File: config.mk
export PLATFORM = ihp-sg13g2
export DESIGN_NAME = digi_ota_array
export DESIGN_NICKNAME = d
export VERILOG_FILES = /design/src/rtl/digi_ota_array.sv
export SDC_FILE = /design/constraint.sdc
export NUM_CORES = 1
export LEC_CHECK = 0
export ABC_CLOCK_PERIOD_IN_PS = 2420
export CELL_PAD_IN_SITES_DETAIL_PLACEMENT = 1
export CELL_PAD_IN_SITES_GLOBAL_PLACEMENT = 1
export CORE_UTILIZATION = 54
export DETAILED_ROUTE_END_ITERATION = 7
export DONT_BUFFER_PORTS = 1
export GPL_TIMING_DRIVEN = 0
export PLACE_DENSITY_LB_ADDON = 0.08
export SYNTH_ARGS = -nofsm -noshare
export SYNTH_HDL_FRONTEND = slang
export SYNTH_SLANG_ARGS = --single-unit
File: constraint.sdc
create_clock -name clk -period 2.42 [get_ports clk]
set_input_delay 0.363 -clock clk [delete_from_list [all_inputs] [get_ports clk]]
set_output_delay 0.363 -clock clk [all_outputs]
set_load 0.01 [all_outputs]
File: src/rtl/digi_ota_array.sv
`default_nettype none
// ============================================================================
// Module      : digi_ota_array
// Description : Array of digital OTA channels. Each channel synchronizes its
//               vip/vin pair, filters the derived drive candidate and commits
//               it to a tri-state output (HIZ / DRV_HI / DRV_LO).
// Revision    : 1.0 - initial release
// ============================================================================
module digi_ota_array #(
    parameter int CH   = 4,
    parameter int FILT = 3
) (
    input  logic          clk,
    input  logic          rst,
    input  logic          en,
    input  logic          mode,
    input  logic [CH-1:0] vip,
    input  logic [CH-1:0] vin,
    output logic [CH-1:0] out_val,
    output logic [CH-1:0] out_oe,
    output logic [CH-1:0] chg,
    output logic          any_active
);

    localparam logic [1:0] ST_HIZ    = 2'b00;
    localparam logic [1:0] ST_DRV_HI = 2'b01;
    localparam logic [1:0] ST_DRV_LO = 2'b10;

    localparam logic [3:0] C_CMAX = 4'(FILT - 1);

    generate
        for (genvar i = 0; i < CH; i++) begin : g_ch
            logic       r_s1_vip, r_s1_vin;
            logic       r_s2_vip, r_s2_vin;
            logic [1:0] w_cand;
            logic [1:0] r_p;
            logic [3:0] r_c;
            logic [1:0] r_state;
            logic [1:0] w_state_nxt;
            logic       r_chg;

            always_comb begin
                w_cand = ST_HIZ;
                if (r_s2_vip != r_s2_vin) begin
                    w_cand = r_s2_vip ? ST_DRV_HI : ST_DRV_LO;
                end
            end

            // Latch mode only blocks a drive-to-HIZ release; drive reversals still commit.
            always_comb begin
                w_state_nxt = r_state;
                if (!en) begin
                    w_state_nxt = ST_HIZ;
                end else if ((w_cand == r_p) && (r_c == C_CMAX) && (r_p != r_state)) begin
                    if (!(mode && (r_state != ST_HIZ) && (r_p == ST_HIZ))) begin
                        w_state_nxt = r_p;
                    end
                end
            end

            always_ff @(posedge clk) begin
                if (rst) begin
                    r_s1_vip <= 1'b0;
                    r_s1_vin <= 1'b0;
                    r_s2_vip <= 1'b0;
                    r_s2_vin <= 1'b0;
                    r_p      <= ST_HIZ;
                    r_c      <= 4'd0;
                    r_state  <= ST_HIZ;
                    r_chg    <= 1'b0;
                end else begin
                    r_s1_vip <= vip[i];
                    r_s1_vin <= vin[i];
                    r_s2_vip <= r_s1_vip;
                    r_s2_vin <= r_s1_vin;
                    if (!en) begin
                        r_p <= ST_HIZ;
                        r_c <= 4'd0;
                    end else if (w_cand != r_p) begin
                        r_p <= w_cand;
                        r_c <= 4'd0;
                    end else if (r_c < C_CMAX) begin
                        r_c <= r_c + 4'd1;
                    end
                    r_state <= w_state_nxt;
                    r_chg   <= (w_state_nxt != r_state);
                end
            end

            assign out_oe[i]  = (r_state != ST_HIZ);
            assign out_val[i] = (r_state == ST_DRV_HI);
            assign chg[i]     = r_chg;
        end
    endgenerate

    assign any_active = |out_oe;

endmodule
`default_nettype wire

---- After elaboration in Yosys (flattened, before gate mapping) ----
Cells that the tools add are included.
word-level totals
  register bits ........................... 52
  input bits .............................. 12
  output and inout port bits .............. 13
operators by class
  add/subtract/negate cells ............... 4
  $lt $le $gt $ge ......................... 4
  equality and inequality tests ........... 28
  muxes and demuxes ....................... 20
  bitwise gates (word level) .............. 1
  reductions and logical operators ........ 30
operator list
  operator                                                                      count
  2-bit two-way mux                                                             20
  2-bit inequality test                                                         12
  4-bit by 1-bit adder with 4-bit output, second input constant                 4
  4-bit by 2-bit == test with 1-bit output, second input constant               4
  1-bit logical AND                                                             16
  4-bit by 2-bit less-than comparator with 1-bit output, second input constant  4
  3-bit OR reduction                                                            4
  2-bit by 1-bit == test with 1-bit output, second input constant               4
  2-bit == test                                                                 4
  2-bit logical NOT                                                             4
  2-bit nonzero test                                                            4
  1-bit inequality test                                                         4
  4-bit OR reduction                                                            1
  2-bit OR reduction                                                            1
  1-bit NOT                                                                     1

---- Longest topological paths before layout ----
Gate-level depths: netlist (run 1).
  depth in word-level cells ............... 8
  mapped depth ............................ 6
  mapped depth without buffers ............ 6

---- Worst setup path after synthesis (run 1) ----
No wires, ideal clock.
  path kind ............................... input port to flip-flop
  start point ............................. input mode
  end point ............................... register g_ch[0].r_chg
  arrival ................................. 913 ps
  slack ................................... 1381 ps
  stages on the path ...................... 6
  buffers on the path ..................... 1
  cell sequence ........................... buf_4 nor2b_1 o21ai_1 nand4_1 a21o_1 a21oi_1
on the way
  cells in the longest elaborated chain, start to end .. 6
RTL lines
  item                            line  source
  from (decl)                     16    input logic mode,
  1-bit logical AND (2 in a row)  55    if (!(mode && (r_state != ST_HIZ) && (r_p == ST_HIZ))) begin
  2-bit two-way mux               55
  2-bit two-way mux               54    end else if ((w_cand == r_p) && (r_c == C_CMAX) && (r_p != r_state)) begin
  2-bit two-way mux               52    if (!en) begin
  2-bit inequality test           86    r_chg <= (w_state_nxt != r_state);
  to (signal assigned)            86
  to (decl)                       40    logic r_chg;
No other way between the ends.
A chain may end at the register's enable or synchronous reset.

---- Worst setup path after layout (run 1) ----
  start point ............................. register g_ch[3].r_state[0]
  end point ............................... output any_active
on the way
  cells in the longest elaborated chain, start to end .. 2
RTL lines
  item                    line  source
  from (decl)             38    logic [1:0] r_state;
  from (signal assigned)  85    r_state <= w_state_nxt;
  2-bit nonzero test      90    assign out_oe[i] = (r_state != ST_HIZ);
  4-bit OR reduction      96    assign any_active = |out_oe;
  to (decl)               22    output logic any_active
No other way between the ends.

==> impl_results.md, run 1 <==
- Outcome: finished, final reports clean
- Routability congestion estimate: approximately 0.47
- Metal4 track demand over resource in global routing: 0%
- Number of buffers on the longest clock path: 2
- Layout Nets: 417
- Maximum level of the CTS H-tree: 3
- Reported max-cap violation count: 0
- Root Buffer: sg13g2_buf_4
- Antenna violations before repair: 0
- Area after detailed placement: 5680 um2
- Worst Tran Pin Value: between 0.2 and 0.3 ns
- Arrival time worst endpoint: 0.98 ns
- Drt wl/cell: around 23 um
- Power per unit of standard cell area: 273 nW/um2
- Gr busiest metal: Metal2
- Cells along the critical path: nor2_1 -> nand4_1
- Fin. Hold Viols: 0
- Fmax: 746 MHz
- Count of buffers inserted at the top-level ports: 0
- Post-CTS setup buffer count: 0
- Initial DRC count: about 150
- IO Pins: 25
- Count of nets left with antenna violations after detail routing: 0
- Biggest fanout along the worst timing path: 7
- Placement Rows: 25
- Dominant delay contributor by cell family on the critical path: simple AND/OR/NAND/NOR gates
- PnR worst setup slack: 1.08 ns
- Drt drc: 0
- Hold Slack: between 0.2 and 0.25 ns
- Post-detailed-placement half-perimeter wirelength: 7.24 mm
- Vias in the first global route: 2461
- Simple-Gate Fraction of Synth Area: 30.8%
- Max rail drop VDD: 2.49 mV
- Unique cell type count in the Yosys netlist: 30
- Total stage count of the critical path: 2
- Sw Share: 14.8%
- Worst slack after detailed placement: 1.06 ns
- Placed cells: 394
- Commonest register cell after synthesis: sg13g2_dfrbpq_1
- Total leakage power: ~190 nW
- Number of buffers and inverters on the critical path: 0
- Area overhead of the layout relative to synthesis: 11.4%
- Fin Setup TNS: 0 ns
- Fin crit share: 55.4%
- Portion of netlist area occupied by mux cells: 0%
- Fraction of power consumed by the clock network: 20.3%
- Sum of overflow across all layers after global routing: 0
- Die footprint: ~18000 um2
- Power dissipated by switching net loads: 236 uW
- Vias: 2358
- Clock insertion delay at the later pin of the skew report: 0.23 ns
- Peak per-stage delay on the critical path: 0.27 ns
- Number of fill cells: 654
- CTS-repair resized insts: 0
- DR vias/cell: 5.79
- Final standard cell count with taps included and fillers excluded: 407
- Total of hold buffers inserted after clock tree synthesis: 0
- Sequential fraction of the synthesis area: 48.6%
- Total clock buffers created by CTS: 9
- Pre-antenna DRT Iters: 4
- Global-route wire length before repair: ~15 mm
- Hold path cells: 1
- Clock skew: 0.00559 ns
- Fraction of layout instances using a drive strength above 1: 6.14%
- Final worst path period need: 1.34 ns
- Area of the mapped netlist: about 5200 um2
- Overall track demand over capacity in global routing: 7.67%
- Syn avg cell area: 15.7 um2
- Metal3 routing resource usage after global routing: 11.3%
- Critical path type: register to output port
- Path class of the lowest-slack min-delay path: primary input to register
- Area of the core: around 9300 um2
- Unrepaired setup endpoints after global routing: no
- Tap Count: 0
- Kind of start point of the critical path: register
- Post-synthesis share of cell area spent on xor and xnor gates: 2.22%
- CP max-delay cell: sg13g2_nand4_1
- Dominant combinational cell family by area after synthesis: simple AND/OR/NAND/NOR gates
- Post-Route WL: 9.18 mm
- Clock tree from TritonCTS: built
- Cells on worst reg2reg path: 7
- Number of failing setup endpoints in the final timing report: 0
- Pwr Total: between 1.5 and 2 mW
- Core utilization of the finished layout: 63.0%
- Chip height: 133 um
- Part of the total power dissipated in combinational logic: roughly 5.0%
- Clock Pin Slew Worst Setup and Hold Paths: 0.05 ns
- Required time worst endpoint: 2.06 ns
- Power Internal: 1.36 mW
- Maximum number of pins on one net before global-route repair: 9
- Number of cells produced by synthesis: 333
- Max-slew violation count: 0
- Chip Width: 133 um
- Synthesized-area fraction occupied by ao, oa, aoi and oai cells: 11.9%
- Number of warning messages in the yosys log: 1
- Worst slew margin: between 80% and 90%
- Starting density of the core: 56.6%
- Antenna Cells: 0
- CTS sink count: 52
- Metal2 usage in global routing: 20.5%
- Finished layout cell area: 5830 um2
- Register bit total from synthesis: 52
- Max-fanout violation count: 0
- Sequential fraction of design power: 74.7%
- Capturing element type of the critical path: output port
-- layout make-up --
| type | count | area, um2 | share of cell area [%] |
|---|---|---|---|
| inverter | 19 | 103 | 1.77 |
| clock inverter | 4 | 21.8 | 0.373 |
| timing repair buffer | 10 | 72.6 | 1.24 |
| sequential | 52 | 2550 | 43.7 |
| clock buffer | 9 | 131 | 2.24 |
| buffer | 14 | 229 | 3.92 |
| tie | 52 | 377 | 6.47 |
| multi-input combinational | 247 | 2350 | 40.3 |
-- state kept, by name, summed over array words and instances, names as in the netlist --
signal	cells
g_ch.r_s1_vip	4
g_ch.r_s1_vin	4
g_ch.r_p	8
g_ch.r_chg	4
g_ch.r_s2_vin	4
g_ch.r_s2_vip	4
g_ch.r_c	16
g_ch.r_state	8
-- layer usage --
layer   wire [um]  vias up  part of all wire [%]
Metal1          -     1248                     -
Metal2       4970     1069                    54
Metal3       3970       41                    43
Metal4        249        0                   2.7
Metal5          0        -                     0
-- kinds of logic (layout without fill, tap and decap cells) --
| logic type | count (synthesis) | count (layout) |
|---|---|---|
| xor+xnor | 8 | 8 |
| buf+inv | 33 | 56 |
| simple gates | 176 | 176 |
| flops | 52 | 52 |
| compound gates | 63 | 63 |
| other cells | 1 | 52 |
-- worst paths after layout --
path                                 end  slack [ns]                     startpoint
max                           any_active        1.08  g_ch[3].r_state[0]$_SDFF_PP0_
min          g_ch[1].r_s1_vip$_SDFF_PP0_        0.22                         vip[1]
max reg2reg     g_ch[3].r_chg$_SDFF_PP0_        1.15    g_ch[3].r_p[1]$_SDFFE_PP0P_
min reg2reg  g_ch[3].r_s2_vip$_SDFF_PP0_        0.26    g_ch[3].r_s1_vip$_SDFF_PP0_
-- worst register-to-register path, stage by stage (launching register included) --
cell             delay (ns)
sg13g2_dfrbpq_1        0.22
sg13g2_buf_16          0.09
sg13g2_buf_1           0.16
sg13g2_nor2b_2         0.16
sg13g2_a22oi_1         0.17
sg13g2_nand3b_1        0.16
sg13g2_o21ai_1         0.12
sg13g2_a21o_1          0.09
-- cells in the final DEF (no fill, tap or decap) --
cell type,n
sg13g2_a21o_1,5
sg13g2_a21oi_1,18
sg13g2_a21oi_2,1
sg13g2_a221oi_1,1
sg13g2_a22oi_1,12
sg13g2_and2_1,10
sg13g2_and3_1,6
sg13g2_buf_1,17
sg13g2_buf_16,1
sg13g2_buf_4,10
sg13g2_buf_8,5
sg13g2_dfrbpq_1,52
sg13g2_inv_1,23
sg13g2_nand2_1,5
sg13g2_nand2b_1,14
sg13g2_nand3_1,8
sg13g2_nand3b_1,9
sg13g2_nand4_1,4
sg13g2_nor2_1,39
sg13g2_nor2_2,4
sg13g2_nor2b_1,53
sg13g2_nor2b_2,3
sg13g2_nor3_1,13
sg13g2_nor4_1,3
sg13g2_o21ai_1,26
sg13g2_or2_1,3
sg13g2_or3_1,1
sg13g2_or4_2,1
sg13g2_tiehi,52
sg13g2_xnor2_1,8
-- power by group through the flow --
stage	sequential (mW)	clock, mW	combinational (mW)
floorplan	1.20	0	0.0630
global placement	1.21	0	0.0736
detailed placement	1.21	0	0.0788
CTS	1.19	0.338	0.0790
global route	1.19	0.373	0.0904
finish	1.19	0.323	0.0805
-- synthesized netlist by cell type, types with 3 or more instances --
| cell | count | share of area, % |
|---|---|---|
| sg13g2_inv_1 | 19 | 2.0 |
| sg13g2_nor2b_1 | 53 | 9.2 |
| sg13g2_or2_1 | 3 | 0.52 |
| sg13g2_nor2b_2 | 3 | 0.73 |
| sg13g2_and2_1 | 10 | 1.7 |
| sg13g2_nor2_1 | 39 | 5.4 |
| sg13g2_a21o_1 | 5 | 1.2 |
| sg13g2_buf_8 | 5 | 2.3 |
| sg13g2_xnor2_1 | 8 | 2.2 |
| sg13g2_a22oi_1 | 12 | 2.5 |
| sg13g2_a21oi_1 | 18 | 3.1 |
| sg13g2_nor4_1 | 3 | 0.62 |
| sg13g2_o21ai_1 | 26 | 4.5 |
| sg13g2_buf_1 | 7 | 0.97 |
| sg13g2_dfrbpq_1 | 52 | 49 |
| sg13g2_nand4_1 | 4 | 0.83 |
| sg13g2_nand3b_1 | 9 | 2.2 |
| sg13g2_nand2b_1 | 14 | 2.4 |
| sg13g2_nand3_1 | 8 | 1.4 |
| sg13g2_nor3_1 | 13 | 2.3 |
| sg13g2_and3_1 | 6 | 1.5 |
| sg13g2_nand2_1 | 5 | 0.69 |
| sg13g2_nor2_2 | 4 | 0.83 |
Power figures use the tool's default switching activity.
==> inputs of run 2 (changes only) <==
- ABC_CLOCK_PERIOD_IN_PS: 2420 -> 1200
- CORE_UTILIZATION: 54 -> 45
- clock period: 2.42 -> 1.2 ns (I/O delays scaled with it)
==> run 2 against run 1 <==
Final cell count grew 2.2%. First-iteration DRC count decreased by 29%. Utilization down 11 points. Cell area up 1.8%. Clock skew is 0.0036 ns higher. Register-to-register slack lost 1.1 ns. Sequential power increased by 100%. Power up 100%. Critical path depth increased by 5. Combinational power grew 110%. Sequential share of layout area is 0.73 points lower. Sequential cell count unchanged. Critical path type is now register to register. Critical endpoint is now g_ch[3].r_chg$_SDFF_PP0_. Highest routed layer unchanged.
==> impl_results.md, run 2 (synthesized netlist as in run 1, its figures left out) <==
- Maximum number of pins on one net before global-route repair: 9
- Number of failing setup endpoints in the final timing report: 0
- DR vias/cell: 5.63
- Clock tree from TritonCTS: built
- Biggest fanout along the worst timing path: 8
- Reg-to-reg startpoint: g_ch[3].r_p[0]$_SDFFE_PP0P_
- Metal2 layer wirelength in the final routing: 5.36 mm
- Starting density of the core: 46.0%
- R2r setup slk: 0.09 ns
- Outcome: finished, final reports clean
- Layout Nets: 426
- Endpoint of the lowest-slack register-to-register path: g_ch[3].r_chg$_SDFF_PP0_
- Registers with the most flip-flops: g_ch.r_c (16), g_ch.r_p (8), g_ch.r_state (8)
- Reported max-cap violation count: 0
- Hold Crit Start: vip[0]
- Highest-count cells in the layout ignoring fill and taps: sg13g2_nor2b_1, sg13g2_tiehi, sg13g2_dfrbpq_1
- Post-Route WL: 9.50 mm
- Total clock buffers created by CTS: 9
- Hold path cells: 1
- Count of nets left with antenna violations after detail routing: 0
- Kind of start point of the critical path: register
- Path class of the lowest-slack min-delay path: primary input to register
- Drt wl/cell: 22.8 um
- Count of buffers inserted at the top-level ports: 0
- Most common library cell in the layout ignoring fill and taps: sg13g2_nor2b_1
- Sum of overflow across all layers after global routing: 0
- Fmax: 904 MHz
- Max-slew violation count: 0
- Fin Setup TNS: 0 ns
- Post-detailed-placement half-perimeter wirelength: 7.18 mm
- Required time worst endpoint: 1.33 ns
- Metal3 layer wire length in the routed design: 4.00 mm
- Placement Rows: 28
- Area of the core: approximately 11000 um2
- Initial DRC count: about 110
- Global-route wire length before repair: 15.2 mm
- IO Pins: 25
- Pwr Total: 3.25 mW
- Antenna violations before repair: 0
- Fin crit share: 92.2%
- Power per unit of standard cell area: 547 nW/um2
- Largest register FFs: 16
- Clock skew: 0.00921 ns
- Fraction of layout instances using a drive strength above 1: 7.69%
- Overall track demand over capacity in global routing: 6.63%
- Arrival time worst endpoint: roughly 1.2 ns
- Routed length on Metal4: 143 um
- Fin. Hold Viols: 0
- Worst slew margin: 89.9%
- Chip Width: 143 um
- Critical path type: register to register
- Final standard cell count with taps included and fillers excluded: approximately 420
- Hold path endpoint: g_ch[0].r_s1_vip$_SDFF_PP0_
- Antenna Cells: 0
- Vias in the first global route: ~2400
- Clock Pin Slew Worst Setup and Hold Paths: approximately 0.050 ns
- Routability congestion estimate: 0.469
- Capturing element type of the critical path: register
- Maximum level of the CTS H-tree: 3
- Number of buffers on the longest clock path: 2
- Vias: 2342
- CTS sink count: 52
- Cells on worst reg2reg path: 7
- Number of fill cells: ~800
- Pre-antenna DRT Iters: 4
- Area overhead of the layout relative to synthesis: 13.3%
- Tap Count: 0
- Unrepaired setup endpoints after global routing: no
- Final worst path period need: 1.11 ns
- Placed cells: 394
- Max-fanout violation count: 0
- Clock insertion delay at the later pin of the skew report: 0.24 ns
- Chip height: approximately 140 um
- Total leakage power: 324 nW
- Max rail drop VDD: between 4 and 5 mV
- Worst Tran Pin Value: 0.253 ns
- Drt drc: 0
- Register ranked first by flip-flop count: g_ch.r_c
- Die footprint: 20400 um2
- Root Buffer: sg13g2_buf_4
run 2: worst max-delay path by stage:
stage	startpoint	to	slack, ns	depth (start not counted)
6_report	g_ch[3].r_p[0]$_SDFFE_PP0P_	g_ch[3].r_chg$_SDFF_PP0_	0.09	7
5_1_grt	g_ch[3].r_p[0]$_SDFFE_PP0P_	g_ch[3].r_chg$_SDFF_PP0_	0.02	7
4_1_cts	g_ch[3].r_p[0]$_SDFFE_PP0P_	g_ch[3].r_chg$_SDFF_PP0_	0.02	7
3_5_place_dp	g_ch[3].r_p[1]$_SDFFE_PP0P_	g_ch[3].r_chg$_SDFF_PP0_	-0.05	7
3_3_place_gp	g_ch[0].r_state[0]$_SDFF_PP0_	g_ch[0].r_chg$_SDFF_PP0_	0.16	6
2_1_floorplan	g_ch[3].r_p[1]$_SDFFE_PP0P_	g_ch[3].r_chg$_SDFF_PP0_	0.28	6
run 2: critical path, stage by stage (launching register included):
cell	delay, ns
sg13g2_dfrbpq_1	0.20
sg13g2_buf_8	0.08
sg13g2_buf_2	0.12
sg13g2_nor2b_1	0.12
sg13g2_a22oi_1	0.15
sg13g2_nand3b_1	0.14
sg13g2_o21ai_1	0.11
sg13g2_a21o_1	0.09
run 2: final cells by class:
class / count / area [um2] / area share, %
buffer: 14 / 229 / 3.85
clock buffer: 9 / 131 / 2.20
clock inverter: 4 / 21.8 / 0.367
inverter: 19 / 103 / 1.74
multi-input combinational: 247 / 2360 / 39.7
sequential: 52 / 2550 / 42.9
tie: 52 / 377 / 6.36
timing repair buffer: 19 / 171 / 2.87
run 2: power breakdown:
group	switching, mW	total, mW	internal, mW
logic	0.0932	0.169	0.0756
clock network	0.396	0.684	0.287
registers	0.0199	2.40	2.38
total	0.509	3.25	2.74
run 2: per-stage QoR:
step / hold slack (ns) / util [%] / setup slack [ns] / cell area, um2
3_3_place_gp: 0.248 / 49.3 / 0.156 / 5610
4_1_cts: 0.0152 / 51.4 / 0.0234 / 5850
6_report: 0.0287 / 52.2 / 0.0938 / 5940
2_1_floorplan: 0.246 / - / 0.280 / 5610
3_5_place_dp: 0.249 / 49.9 / -0.0452 / 5680
5_1_grt: 0.000108 / 52.2 / 0.0181 / 5940
run 2: what timing repair did:
item,4_1_cts,5_1_grt
resized for setup,2,6
endpoints found under the hold margin,0,2
setup buffers,2,5
hold buffers,0,2
pin swaps,1,4
endpoints found under the setup margin,4,15
run 2: layer usage:
layer	share of wire [%]	track usage (%)	vias to the layer above
Metal2	56	17.5	1045
Metal5	0	0	-
Metal4	1.5	0	0
Metal1	-	-	1268
Metal3	42	9.91	29
